$ cat config.mk
export PLATFORM = asap7
export DESIGN_NAME = alu_arbiter
export DESIGN_NICKNAME = d
export VERILOG_FILES = /design/src/rtl/alu_arbiter.sv
export SDC_FILE = /design/constraint.sdc
export NUM_CORES = 1
export LEC_CHECK = 0
export BUFFER_PORTS_ARGS = -buffer_cell BUFx2_ASAP7_75t_R
export CAP_MARGIN = 5
export CORE_ASPECT_RATIO = 0.6
export CORE_UTILIZATION = 53
export CORNER = WC
export CTS_CLUSTER_DIAMETER = 10
export DETAILED_ROUTE_END_ITERATION = 10
export HOLD_SLACK_MARGIN = 15.0
export PLACE_DENSITY = 0.93
export REMOVE_ABC_BUFFERS = 1
export SLEW_MARGIN = 30
export SYNTH_ARGS = -nofsm -noshare
export SYNTH_HDL_FRONTEND = slang
export SYNTH_SLANG_ARGS = --single-unit
$ cat constraint.sdc
# times in ps, capacitances in fF
create_clock -name clk -period 930 [get_ports clk]
set_input_delay 139.5 -clock clk [delete_from_list [all_inputs] [get_ports clk]]
set_output_delay 139.5 -clock clk [all_outputs]
set_load 1 [all_outputs]
$ cat src/rtl/alu_arbiter.sv
// alu_arbiter: shares one ALU between two requesters.
//   Round-robin grant, operand and result registering, one op in flight.
//   A watchdog turns a hung ALU op into an error response
//   (rsp_err=1, rsp_out=32'h2BADDEAD).
// Parameters:
//   TIMEOUT_CYC : WAIT cycles before abort (0 disables the watchdog)
// Ports:
//   clk, rst                      clock, synchronous active-high reset
//   reqN_vld/rdy, reqN_A/B/sel    request channel of port N (N=0,1)
//   rspN_vld/rdy                  response handshake of port N
//   rsp_out, rsp_eq/gt/ge/set     registered result and flags (shared)
//   rsp_err                       watchdog abort marker
//   ALU_A/B/sel, ALU_en           operands and one-cycle issue pulse to the ALU
//   ALU_vld, ALU_out, ALU_eq/gt/ge/set  result from the ALU
//   ALU_ack                       result consumed (also acks stray results)
// Optional (macro ALU_ARB_STATS_EN):
//   gnt_cnt0/gnt_cnt1 (32b) accepted requests per port, tmo_cnt (16b) aborts;
//   saturating, cleared by rst.
module alu_arbiter #(
  parameter int TIMEOUT_CYC = 64
) (
  input  logic        clk,
  input  logic        rst,
  input  logic        req0_vld,
  output logic        req0_rdy,
  input  logic [31:0] req0_A,
  input  logic [31:0] req0_B,
  input  logic [3:0]  req0_sel,
  input  logic        req1_vld,
  output logic        req1_rdy,
  input  logic [31:0] req1_A,
  input  logic [31:0] req1_B,
  input  logic [3:0]  req1_sel,
  output logic        rsp0_vld,
  input  logic        rsp0_rdy,
  output logic        rsp1_vld,
  input  logic        rsp1_rdy,
  output logic [31:0] rsp_out,
  output logic        rsp_eq,
  output logic        rsp_gt,
  output logic        rsp_ge,
  output logic        rsp_set,
  output logic        rsp_err,
  output logic [31:0] ALU_A,
  output logic [31:0] ALU_B,
  output logic [3:0]  ALU_sel,
  output logic        ALU_en,
  input  logic        ALU_vld,
  input  logic [31:0] ALU_out,
  input  logic        ALU_eq,
  input  logic        ALU_gt,
  input  logic        ALU_ge,
  input  logic        ALU_set,
`ifdef ALU_ARB_STATS_EN
  output logic [31:0] gnt_cnt0,
  output logic [31:0] gnt_cnt1,
  output logic [15:0] tmo_cnt,
`endif
  output logic        ALU_ack
);

  localparam int WDW = (TIMEOUT_CYC > 1) ? $clog2(TIMEOUT_CYC) : 1;
  localparam logic [WDW-1:0] WD_LIM = WDW'(TIMEOUT_CYC - 1);

  typedef enum logic [1:0] {
    S_IDLE,
    S_ISSUE,
    S_WAIT,
    S_RESP
  } state_t;

  state_t          r_state;
  state_t          w_next;
  logic            r_last;
  logic            r_gnt;
  logic [31:0]     r_a;
  logic [31:0]     r_b;
  logic [3:0]      r_sel;
  logic [WDW-1:0]  r_wdog;
  logic [31:0]     r_rsp_out;
  logic [3:0]      r_rsp_flg;
  logic            r_rsp_err;

  logic            w_any;
  logic            w_pick;
  logic            w_accept;
  logic            w_capture;
  logic            w_abort;
  logic            w_rsp_hs;

  // Port picked if a grant happens now: the non-last port wins a tie.
  assign w_any  = req0_vld | req1_vld;
  assign w_pick = (req0_vld && req1_vld) ? ~r_last : req1_vld;

  always_ff @(posedge clk) begin
    if (rst) r_state <= S_IDLE;
    else     r_state <= w_next;
  end

  always_comb begin
    w_next    = r_state;
    req0_rdy  = 1'b0;
    req1_rdy  = 1'b0;
    rsp0_vld  = 1'b0;
    rsp1_vld  = 1'b0;
    ALU_en    = 1'b0;
    w_accept  = 1'b0;
    w_capture = 1'b0;
    w_abort   = 1'b0;
    w_rsp_hs  = 1'b0;
    case (r_state)
      S_IDLE: begin
        req0_rdy = w_any & ~w_pick;
        req1_rdy = w_any &  w_pick;
        w_accept = w_any;
        if (w_any) w_next = S_ISSUE;
      end
      S_ISSUE: begin
        ALU_en = 1'b1;
        w_next = S_WAIT;
      end
      S_WAIT: begin
        if (ALU_vld) begin
          w_capture = 1'b1;
          w_next    = S_RESP;
        end else if ((TIMEOUT_CYC != 0) && (r_wdog == WD_LIM)) begin
          w_abort = 1'b1;
          w_next  = S_RESP;
        end
      end
      S_RESP: begin
        rsp0_vld = ~r_gnt;
        rsp1_vld =  r_gnt;
        w_rsp_hs = r_gnt ? rsp1_rdy : rsp0_rdy;
        if (w_rsp_hs) w_next = S_IDLE;
      end
      default: w_next = S_IDLE;
    endcase
  end

  // Any ALU result is acked: in WAIT it is captured, elsewhere it is a
  // late result of an aborted op and is simply dropped.
  assign ALU_ack = ALU_vld & ~rst;

  always_ff @(posedge clk) begin
    if (rst) begin
      r_last    <= 1'b1;
      r_gnt     <= 1'b0;
      r_a       <= '0;
      r_b       <= '0;
      r_sel     <= '0;
      r_wdog    <= '0;
      r_rsp_out <= '0;
      r_rsp_flg <= '0;
      r_rsp_err <= 1'b0;
    end else begin
      if (w_accept) begin
        r_gnt <= w_pick;
        r_a   <= w_pick ? req1_A   : req0_A;
        r_b   <= w_pick ? req1_B   : req0_B;
        r_sel <= w_pick ? req1_sel : req0_sel;
      end
      if (r_state == S_ISSUE)     r_wdog <= '0;
      else if (r_state == S_WAIT) r_wdog <= r_wdog + 1'b1;
      if (w_capture) begin
        r_rsp_out <= ALU_out;
        r_rsp_flg <= {ALU_eq, ALU_gt, ALU_ge, ALU_set};
        r_rsp_err <= 1'b0;
      end else if (w_abort) begin
        r_rsp_out <= 32'h2BADDEAD;
        r_rsp_flg <= '0;
        r_rsp_err <= 1'b1;
      end
      if (w_rsp_hs) r_last <= r_gnt;
    end
  end

  assign ALU_A   = r_a;
  assign ALU_B   = r_b;
  assign ALU_sel = r_sel;
  assign rsp_out = r_rsp_out;
  assign rsp_eq  = r_rsp_flg[3];
  assign rsp_gt  = r_rsp_flg[2];
  assign rsp_ge  = r_rsp_flg[1];
  assign rsp_set = r_rsp_flg[0];
  assign rsp_err = r_rsp_err;

`ifdef ALU_ARB_STATS_EN
  logic [31:0] r_gnt_cnt0;
  logic [31:0] r_gnt_cnt1;
  logic [15:0] r_tmo_cnt;

  always_ff @(posedge clk) begin
    if (rst) begin
      r_gnt_cnt0 <= '0;
      r_gnt_cnt1 <= '0;
      r_tmo_cnt  <= '0;
    end else begin
      if (w_accept && !w_pick && (r_gnt_cnt0 != '1)) r_gnt_cnt0 <= r_gnt_cnt0 + 1'b1;
      if (w_accept &&  w_pick && (r_gnt_cnt1 != '1)) r_gnt_cnt1 <= r_gnt_cnt1 + 1'b1;
      if (w_abort && (r_tmo_cnt != '1))              r_tmo_cnt  <= r_tmo_cnt + 1'b1;
    end
  end

  assign gnt_cnt0 = r_gnt_cnt0;
  assign gnt_cnt1 = r_gnt_cnt1;
  assign tmo_cnt  = r_tmo_cnt;
`endif

endmodule

Yosys cells after proc, flatten, opt, wreduce, memory -nomap -nowiden
Index checks and enable logic that the tools add are counted.
{"block": "classes", "addsub": 1, "n_bitwise": 8, "n_eq_ne": 7, "reduce_logical": 6, "muxes": 26}
{"op": "2-to-1 mux 32 bit", "n": 4}
{"op": "2-to-1 mux 1 bit", "n": 14}
{"op": "2-to-1 mux 4 bit", "n": 3}
{"op": "2-to-1 mux 2 bit", "n": 4}
{"op": "one-hot mux 2 bit (4 select lines)", "n": 1}
{"op": "adder 6 x 1 -> 6 bit (second input constant)", "n": 1}
{"op": "== test 6 bit (second input constant)", "n": 1}
{"op": "== test 2 bit (second input constant)", "n": 2}
{"op": "!= test 2 bit (second input constant)", "n": 2}
{"op": "inverter 1 bit", "n": 4}
{"op": "OR reduction 2 bit", "n": 2}
{"op": "bitwise AND 1 bit", "n": 3}
{"op": "!= test 3 bit (second input constant)", "n": 1}
{"op": "AND reduction 3 bit", "n": 1}
{"op": "== test 2 x 1 -> 1 bit (second input constant)", "n": 1}
{"op": "zero test 2 bit", "n": 1}
{"op": "nonzero test 2 bit", "n": 1}
{"op": "logical AND 1 bit", "n": 1}
{"op": "OR 1 bit", "n": 1}
{"block": "word_totals", "in_bits": 179, "elab_cells": 58, "ff_bits": 115, "output_inout_bits": 111}

Logic depth before layout (Yosys ltp)
Gate-level depths: netlist of run 1.
{"block": "depth", "ltp_word": 6, "ltp_mapped": 8, "mapped_depth_nobuf": 5}

Worst setup path after synthesis of run 1
Ideal clock, no wire load.
{"block": "synth_path", "path_type": "reg2out", "start": "reg r_state[0]", "end": "out req0_rdy", "stages_incl_launch_ff": 6, "arrival_ps": 306.1, "path_buffers": 3, "slack_ps": 484.4, "cell_sequence": "DFFHQNx1 > BUFx3 > NAND2x1 > AOI211x1 > BUFx2 > BUFx3"}
{"block": "synth_via", "elab_chain_cells": 2}
{"element": "start, declared", "line_no": "72", "source": "state_t r_state;"}
{"element": "start signal, assigned", "line_no": "97", "source": "else r_state <= w_next;"}
{"element": "zero test 2 bit", "line_no": "111", "source": "case (r_state)"}
{"element": "2-to-1 mux 1 bit", "line_no": "111"}
{"element": "end, declared", "line_no": "25", "source": "output logic req0_rdy,"}
No other way between the ends.

Worst setup path in the final report of run 1
{"block": "layout_path", "start": "reg r_state[1]", "end": "out req0_rdy"}
The elaborated chain is that of the path after synthesis.

==> run_results.csv, run 1 <==
group,metric,value,unit
sta,max_slew_violation_total_from_the_final_report,0,
synthesis,postSynthRegisterBits,115,
placed_design,dp_slack,364,ps
cts,cts-htree-levels,4,
layout,synthToLayoutAreaGrowth,33.4,%
sta,tightestPinTransition,183,ps
layout,num_antenna_cells,0,
drt,violation_count_after_the_first_detailed_route_iteration,214,
sta,maximum_clock_frequency,1520,MHz
sta,rsz_0062_raised_after_global_routing,"no",
placed_design,io_buffer_count,289,
worst_setup_path,number_of_buffers_and_inverters_on_the_critical_path,4,
floorplanning,fp.coreArea,151,sq um
global_route,grt_pass1_wl,3060,um
cts,cts_max_path_buffers,2,
pwr,p_sw_share,25.0,%
drt,sum_of_routed_wire_length_over_all_layers,1970,um
job,max_cap_violations,0,
pwr,seq_power_share,37.6,%
cts,cts-buffers-inserted,17,
cts,clk_root_buffer_cell,"BUFx4",
cts,cts_tree,"built",
drt,antenna_violating_nets_post_route,0,
drt,vias,6670,
floorplanning,die_height,11.6,um
layout,fin_area,108,sq um
floorplanning,dieArea,209,sq um
global_route,gr-total-overflow,0,
cts,post_cts_resize_count,0,
cts,post-cts-setup-buffer-count,0,
floorplanning,initial_core_util,54.0,%
worst_setup_path,cp.required,791,ps
worst_setup_path,end_kind,"output pin",
worst_setup_path,path_max_fanout,36,
worst_setup_path,critPathArrivalTime,517,ps
pwr,leak_pwr,1510,nW
pwr,p_clk_share,39.2,%
sta,layout_worst_path_cycle_share,70.6,%
pwr,power_frac_comb,23.1,%
floorplanning,dieWidth,18.0,um
drt,route.detailed.wl_per_inst,1.97,um
synthesis,ys_dominant_reg_cell,"DFFHQNx1",
sta,timing.max_slew.rel_slack,42.9,%
worst_hold_path,min_path_type,"input port to flip-flop",
synthesis,yosys.area.top_type_share,41.2,%
layout,layout_common_cells,"BUFx2, DFFHQNx1, INVx1",
worst_setup_path,cell_family_contributing_the_most_delay_on_the_critical_path,"buffers and inverters",
global_route,grt_start_max_net_pins,70,
layout,layout-drive-gt1-share,52.0,%
pwr,power-per-cell-area,3520,nW/um^2
worst_setup_path,critPathSlowestCell,"DFFHQNx1",
placed_design,post-dp-hpwl,1470,um
synthesis,ys_async_sr_fraction,0,%
synthesis,ys_warn_count,1,
sta,timing.final.setup_violations,0,
synthesis,yosysSeqAreaShare,41.2,%
pwr,power.switching,95.5,uW
pwr,peakVddDrop,1680,uV
synthesis,syn_area,81.4,sq um
worst_setup_path,critical_path.most_common_cell,"BUFx12f",
sta,report.final.hold_viol_count,0,
sta,layout_min_cycle_time,657,ps
synthesis,synthTopCellsByArea,"DFFHQNx1, AO22x1, OA21x2",
cts,insertion_delay,119,ps
synthesis,yosysUniqueCellTypes,26,
layout,mostFrequentLayoutCell,"BUFx2",
worst_setup_path,critical_path_class,"flip-flop to output pin",
floorplanning,design.portCount,290,
sta,final_clock_skew,8.21,ps
drt,route.m4.wl,321,um
floorplanning,core.rowCount,35,
worst_setup_path,critical_path.max_stage_delay,140,ps
drt,wl_m3,783,um
run_status,run_status,"completed",
worst_setup_path,worst_setup_path_start_kind,"flip-flop",
layout,filler_cell_count,723,
cts,clkTransAtPathRegs,22,ps
drt,drt_pre_antenna_iters,4,
synthesis,synth_top_area_cell,"DFFHQNx1",
drt,m2_length,723,um
pwr,intPower,284,uW
global_route,grt_util_all_layers,11.2,%
cts,cts_hold_buf,0,
synthesis,syn-instance-count,650,
sta,hold_ws,67.7,ps
placed_design,placed_area,100,sq um
drt,route.detailed.vias_per_inst,6.68,
placed_design,finalWeightedCongestion,0.564,
layout,nets,1097,
cts,clock-sinks,115,
global_route,via_count_of_the_first_global_routing_pass,6437,
sta,worst_slack,273,ps
sta,setup_tns,0,ps
worst_setup_path,crit_path_cell_trace,"NAND2x1, AOI211x1, BUFx3, BUFx12f, BUFx12f, BUFx2",
drt,drc,0,
synthesis,synthesis.area_per_instance,0.125,sq um
==> state kept, by name, indices dropped and copies added, names as in the netlist <==
name / count
ALU_A: 32
ALU_B: 32
rsp_out: 32
r_wdog: 6
ALU_sel: 4
r_rsp_flg: 4
r_state: 2
r_gnt: 1
r_last: 1
rsp_err: 1
==> power by group through the flow <==
stage	combinational, mW	clock, mW	sequential [mW]
2_1_floorplan	0.0570	0	0.146
3_3_place_gp	0.0821	0	0.147
3_5_place_dp	0.0833	0	0.147
4_1_cts	0.0835	0.150	0.144
5_1_grt	0.0930	0.155	0.144
6_report	0.0882	0.150	0.144
==> metrics by stage <==
stage | power, mW | cells | utilization, %
global placement | 0.229 | 955 | 66.4
floorplan | 0.203 | 591 | -
global route | 0.393 | 999 | 72.1
CTS | 0.378 | 987 | 70.5
finish | 0.381 | 999 | 72.1
detailed placement | 0.230 | 957 | 66.6
==> path summary, 6_finish.rpt <==
path         slack, ps  cells past startpoint                        to                     from
max reg2reg        366                      6   rsp_out[5]$_SDFFE_PP0P_  r_state[1]$_SDFFE_PP0P_
min                 68                      2  rsp_out[19]$_SDFFE_PP0P_              ALU_out[19]
max                273                      6                  req0_rdy  r_state[1]$_SDFFE_PP0P_
min reg2reg         98                      2    r_wdog[3]$_SDFFE_PP0P_   r_wdog[3]$_SDFFE_PP0P_
==> final cells by class <==
cell class                      count  area [sq um]  share of cell area [%]
Tap cell                           70          2.04                    1.88
Timing Repair Buffer              308          24.1                    22.2
Inverter                          115          5.07                    4.68
Multi-Input combinational cell    361          37.7                    34.8
Sequential cell                   115          33.5                    30.9
Clock inverter                      3         0.248                   0.228
Clock buffer                       27          5.72                    5.27
==> synth_stat cells (3+ instances only) <==
library cell / count
AND2x2: 14
AND2x4: 8
AND3x1: 8
AO21x1: 19
AO22x1: 68
BUFx2: 41
BUFx3: 14
DFFHQNx1: 115
INVx1: 114
NAND2x1: 16
NOR2x1: 86
OA211x2: 39
OA21x2: 77
OR3x1: 14
OR4x1: 3
==> routing by layer <==
metal	track usage [%]	vias to the layer above	part of all wire, %
M5	4.55	0	7.0
M4	6.93	167	16
M3	18.9	584	40
M1	-	2671	-
M6	0	0	0
M2	25.4	3248	37
M7	0	-	0
==> cells by family (layout without fill, tap and decap cells) <==
| kind of cell | after synthesis | after routing | share of synthesized area (%) |
|---|---|---|---|
| AND/OR/NAND/NOR | 154 | 154 | 17.3 |
| flip-flops | 115 | 115 | 41.2 |
| XOR/XNOR | 1 | 1 | 0.197 |
| AO/OA/AOI/OAI | 206 | 206 | 28.9 |
| buffers and inverters | 174 | 453 | 12.4 |
Note: power is estimated with default switching activity, not from simulation.
==> run 2, diff against run 1 <==
--- a/config.mk
+++ b/config.mk
@@ -8,12 +8,12 @@
 export BUFFER_PORTS_ARGS = -buffer_cell BUFx2_ASAP7_75t_R
 export CAP_MARGIN = 5
 export CORE_ASPECT_RATIO = 0.6
-export CORE_UTILIZATION = 53
+export CORE_UTILIZATION = 49
 export CORNER = WC
 export CTS_CLUSTER_DIAMETER = 10
 export DETAILED_ROUTE_END_ITERATION = 10
 export HOLD_SLACK_MARGIN = 15.0
-export PLACE_DENSITY = 0.93
+export PLACE_DENSITY = 0.87
 export REMOVE_ABC_BUFFERS = 1
 export SLEW_MARGIN = 30
 export SYNTH_ARGS = -nofsm -noshare
==> constraint.sdc (replaced) <==
# times in ps, capacitances in fF
create_clock -name clk -period 605 [get_ports clk]
set_input_delay 90.75 -clock clk [delete_from_list [all_inputs] [get_ports clk]]
set_output_delay 90.75 -clock clk [all_outputs]
set_load 1 [all_outputs]
==> run 2 against run 1 <==
Net effect: core utilization decreased by 4.3 points; power increased by 51%; sequential power increased by 52%; largest power group unchanged; worst setup slack got worse by 240 ps.
==> run_results.csv, run 2 (synthesized netlist as in run 1, its figures left out) <==
group,metric,value,unit
worst_setup_path,critPathArrivalTime,479,ps
floorplanning,core.rowCount,36,
layout,synthToLayoutAreaGrowth,34.2,%
global_route,grt_pass1_wl,3120,um
pwr,p_clk_share,38.4,%
global_route,via_count_of_the_first_global_routing_pass,6267,
pwr,power.switching,160,uW
placed_design,placed_area,101,sq um
floorplanning,fp.coreArea,161,sq um
run_status,run_status,"completed",
job,max_cap_violations,0,
pwr,p_sw_share,27.9,%
drt,sum_of_routed_wire_length_over_all_layers,2010,um
pwr,leak_pwr,1490,nW
worst_setup_path,path_max_fanout,69,
floorplanning,design.portCount,290,
placed_design,finalWeightedCongestion,0.566,
worst_hold_path,min_path_type,"input port to flip-flop",
floorplanning,dieArea,223,sq um
sta,timing.final.setup_violations,0,
drt,route.detailed.vias_per_inst,6.60,
sta,layout_worst_path_cycle_share,94.1,%
worst_setup_path,cp.required,514,ps
cts,clock-sinks,115,
cts,cts-buffers-inserted,17,
drt,vias,6702,
drt,antenna_violating_nets_post_route,0,
layout,nets,1109,
worst_setup_path,critical_path_class,"flip-flop to output pin",
cts,cts_tree,"built",
sta,max_slew_violation_total_from_the_final_report,0,
cts,clkTransAtPathRegs,25,ps
sta,rsz_0062_raised_after_global_routing,"no",
floorplanning,initial_core_util,50.5,%
worst_setup_path,end_kind,"output pin",
pwr,seq_power_share,38.2,%
placed_design,io_buffer_count,289,
drt,route.detailed.wl_per_inst,1.98,um
global_route,grt_util_all_layers,10.7,%
sta,final_clock_skew,8.03,ps
pwr,power-per-cell-area,5260,nW/um^2
global_route,grt_start_max_net_pins,70,
layout,mostFrequentLayoutCell,"BUFx2",
floorplanning,dieWidth,18.6,um
worst_setup_path,worst_setup_path_start_kind,"flip-flop",
layout,num_antenna_cells,0,
drt,drc,0,
drt,violation_count_after_the_first_detailed_route_iteration,210,
cts,cts-htree-levels,4,
sta,report.final.hold_viol_count,0,
pwr,power_frac_comb,23.4,%
floorplanning,die_height,12.0,um
pwr,peakVddDrop,3120,uV
placed_design,post-dp-hpwl,1500,um
sta,hold_ws,24.7,ps
layout,filler_cell_count,857,
cts,cts_max_path_buffers,2,
sta,layout_min_cycle_time,569,ps
global_route,gr-total-overflow,0,
sta,maximum_clock_frequency,1760,MHz
sta,timing.max_slew.rel_slack,50.0,%
layout,fin_area,109,sq um
pwr,intPower,413,uW
layout,layout_common_cells,"BUFx2, DFFHQNx1, INVx1",
cts,insertion_delay,120,ps
sta,tightestPinTransition,160,ps
layout,layout-drive-gt1-share,52.8,%
cts,clk_root_buffer_cell,"BUFx4",
drt,drt_pre_antenna_iters,3,
## run 2: final cells by class
cell class                 count  area [sq um]  share of cell area (%)
clock inverter                12          2.11                    1.94
tap                           72          2.10                    1.92
inverter                     115          5.07                    4.65
clock buffer                  20          4.45                    4.07
timing repair buffer         320          24.1                    22.1
multi-input combinational    361          37.7                    34.6
sequential                   115          33.5                    30.7
## run 2: power by group through the flow
stage / clock (mW) / sequential [mW] / combinational [mW]
2_1_floorplan: 0 / 0.224 / 0.0873
3_3_place_gp: 0 / 0.225 / 0.128
3_5_place_dp: 0 / 0.225 / 0.129
4_1_cts: 0.223 / 0.220 / 0.129
5_1_grt: 0.229 / 0.220 / 0.142
6_report: 0.221 / 0.219 / 0.135
## run 2: timing repair
action / in CTS / in global routing
gates resized for setup: 0 / 2
endpoints found under the hold margin: 0 / 11
setup buffers: 0 / 4
hold buffers: 0 / 11
endpoints found under the setup margin: 0 / 2
## run 2: final timing paths
| check | from | cells past startpoint | to | slack [ps] |
|---|---|---|---|---|
| max reg2reg | r_wdog[2]$_SDFFE_PP0P_ | 7 | rsp_out[11]$_SDFFE_PP0P_ | 120 |
| min | ALU_ge | 3 | r_rsp_flg[1]$_SDFFE_PP0P_ | 25 |
| max | r_state[1]$_SDFFE_PP0P_ | 5 | req0_rdy | 36 |
| min reg2reg | r_wdog[3]$_SDFFE_PP0P_ | 2 | r_wdog[3]$_SDFFE_PP0P_ | 98 |
## run 2: stage by stage
stage / worst slack (ps) / power [mW] / TNS [ps] / utilization, % / instances
5_1_grt: 12.8 / 0.592 / 0 / 67.7 / 1015
3_5_place_dp: 119 / 0.354 / 0 / 62.4 / 964
2_1_floorplan: -185 / 0.311 / -12350 / - / 591
6_report: 35.6 / 0.574 / 0 / 67.7 / 1015
3_3_place_gp: 123 / 0.353 / 0 / 62.4 / 964
4_1_cts: 0.255 / 0.571 / 0 / 66.5 / 996
## run 2: critical path, stage by stage, from the launching register on
cell and delay, ps:
DFFHQNx2 109, BUFx2 49, NAND2x1 33, AOI211x1 29
BUFx6f 51, BUFx2 57
## run 2: routing by layer
layer | wire length, um | part of all wire [%] | global-route usage (%) | vias to the layer above
M7 | 0 | 0 | 0 | -
M6 | 0 | 0 | 0.0563 | 0
M5 | 134 | 6.7 | 4.78 | 2
M4 | 335 | 17 | 6.65 | 163
M3 | 790 | 39 | 17.3 | 564
M2 | 753 | 37 | 24.8 | 3276
M1 | - | - | - | 2697
==> run 3, diff against run 2 <==
--- a/config.mk
+++ b/config.mk
@@ -13,8 +13,9 @@
 export CTS_CLUSTER_DIAMETER = 10
 export DETAILED_ROUTE_END_ITERATION = 10
 export HOLD_SLACK_MARGIN = 15.0
-export PLACE_DENSITY = 0.87
+export PLACE_DENSITY = 0.86
 export REMOVE_ABC_BUFFERS = 1
+export SETUP_SLACK_MARGIN = 40.0
 export SLEW_MARGIN = 30
 export SYNTH_ARGS = -nofsm -noshare
 export SYNTH_HDL_FRONTEND = slang
==> run 3 against run 2 <==
Net effect: cell area shrank 1.2%; first-iteration DRC count shrank 30%; power grew 0.25%; worst setup slack gained 20 ps; critical endpoint unchanged.
==> run_results.csv, run 3 (synthesized netlist as in run 1, its figures left out) <==
group,metric,value,unit
worst_setup_path,critPathSlowestCell,"DFFHQNx1",
sta,setup_tns,0,ps
layout,synthToLayoutAreaGrowth,32.5,%
placed_design,place_inst,961,
global_route,gr-total-overflow,0,
worst_setup_path,path_max_fanout,69,
sta,max_slew_violation_total_from_the_final_report,0,
cts,insertion_delay,119,ps
floorplanning,dieArea,223,sq um
drt,drc,0,
drt,route.detailed.wl_per_inst,1.97,um
drt,sum_of_routed_wire_length_over_all_layers,1980,um
cts,clk_root_buffer_cell,"BUFx4",
run_status,run_status,"completed",
worst_setup_path,end_kind,"output pin",
layout,nets,1098,
worst_setup_path,critPathArrivalTime,458,ps
job,max_cap_violations,0,
layout,final_cells,1004,
sta,hold_ws,21.6,ps
worst_setup_path,critical_path_class,"flip-flop to output pin",
floorplanning,design.portCount,290,
cts,clock-sinks,115,
cts,cts_tree,"built",
global_route,grt_util_all_layers,10.5,%
sta,rsz_0062_raised_after_global_routing,"no",
sta,timing.max_slew.rel_slack,36.4,%
floorplanning,die_height,12.0,um
sta,layout_min_cycle_time,549,ps
placed_design,io_buffer_count,289,
sta,maximum_clock_frequency,1820,MHz
global_route,grt_start_max_net_pins,70,
drt,drt_pre_antenna_iters,6,
layout,num_antenna_cells,0,
placed_design,dp_slack,105,ps
drt,violation_count_after_the_first_detailed_route_iteration,146,
placed_design,post-dp-hpwl,1480,um
drt,antenna_violating_nets_post_route,0,
global_route,grt_pass1_wl,3050,um
worst_setup_path,critical_path.max_stage_delay,87,ps
cts,cts-buffers-inserted,17,
worst_hold_path,min_path_type,"input port to flip-flop",
drt,vias,6668,
sta,tightestPinTransition,204,ps
placed_design,finalWeightedCongestion,0.563,
layout,layout-drive-gt1-share,52.3,%
worst_setup_path,worst_setup_path_start_kind,"flip-flop",
cts,cts-htree-levels,4,
sta,report.final.hold_viol_count,0,
pwr,peakVddDrop,2520,uV
floorplanning,initial_core_util,50.5,%
floorplanning,fp.coreArea,161,sq um
layout,layout_common_cells,"BUFx2, DFFHQNx1, INVx1",
sta,layout_worst_path_cycle_share,90.8,%
layout,mostFrequentLayoutCell,"BUFx2",
floorplanning,dieWidth,18.6,um
worst_setup_path,crit_path_cell_trace,"BUFx2, NAND2x2, AOI211x1, BUFx8, BUFx2",
cts,clkTransAtPathRegs,22,ps
sta,final_clock_skew,7.98,ps
worst_setup_path,critical_path.most_common_cell,"BUFx2",
cts,cts_max_path_buffers,2,
global_route,via_count_of_the_first_global_routing_pass,6331,
worst_setup_path,cp.required,514,ps
floorplanning,core.rowCount,36,
sta,timing.final.setup_violations,0,
pwr,leak_pwr,1480,nW
sta,worst_slack,55.8,ps
pwr,power-per-cell-area,5340,nW/um^2
pwr,total_power,576,uW
drt,route.detailed.vias_per_inst,6.64,
==> run 3: cell types whose count changed in the layout (fill, tap and decap cells not counted), moves of 2 or more <==
cell,previous run,this run
BUFx2,308,299
BUFx3,7,3
BUFx5,0,2
CKINVDCx5p33,3,0
INVx3,3,6
INVx6,3,1
==> run 3: critical path, delay by kind of cell (launching register included) <==
family / cells / cell delay, ps
compound gates: 1 / 24
simple gates: 1 / 31
flops: 1 / 87
buf+inv: 3 / 170
==> run 3: through the flow <==
step                      cell area (sq um)  utilization [%]
after global routing                    108             66.9
after detailed placement                100             62.3
final                                   108             66.9
after CTS                               106             66.0
after global placement                  100             62.3
after floorplan                        76.3                -
==> run 3: path summary, 6_finish.rpt <==
path / start / end / slack [ps] / cells past startpoint
setup / recovery: r_state[0]$_SDFFE_PP0P_ / req0_rdy / 56 / 5
setup reg to reg: r_wdog[0]$_SDFFE_PP0P_ / rsp_out[11]$_SDFFE_PP0P_ / 107 / 7
hold / removal: ALU_out[2] / rsp_out[2]$_SDFFE_PP0P_ / 22 / 2
hold reg to reg: r_wdog[3]$_SDFFE_PP0P_ / r_wdog[3]$_SDFFE_PP0P_ / 98 / 2
==> run 3: routing by layer <==
| layer | track usage (%) | vias up | routed length [um] |
|---|---|---|---|
| M6 | 0 | 0 | 0 |
| M3 | 17.7 | 561 | 790 |
| M5 | 4.55 | 2 | 123 |
| M4 | 6.51 | 164 | 324 |
| M7 | 0 | - | 0 |
| M2 | 23.6 | 3266 | 738 |
| M1 | - | 2675 | - |
==> run 3: power by group <==
group / switching [mW] / total [mW] / internal, mW
Combinational: 0.0610 / 0.135 / 0.0724
Sequential: 0.0115 / 0.219 / 0.207
Clock: 0.0774 / 0.223 / 0.145
==> run 3: repair_timing <==
action	CTS	global route
endpoints found under the hold margin	0	4
setup buffers	1	0
gates cloned	0	0
setup endpoints to repair	2	1
hold buffers	0	4
pin swaps	0	0
gates resized for setup	2	2
==> run 3: final cells by class <==
cell class              instances  area [sq um]
clock inverters                 8         0.685
fillers                       848          53.3
flip-flops and latches        115          33.5
repair buffers                309          23.5
well taps                      72          2.10
multi-input cells             361          37.8
inverters                     115          5.07
clock buffers                  24          5.15
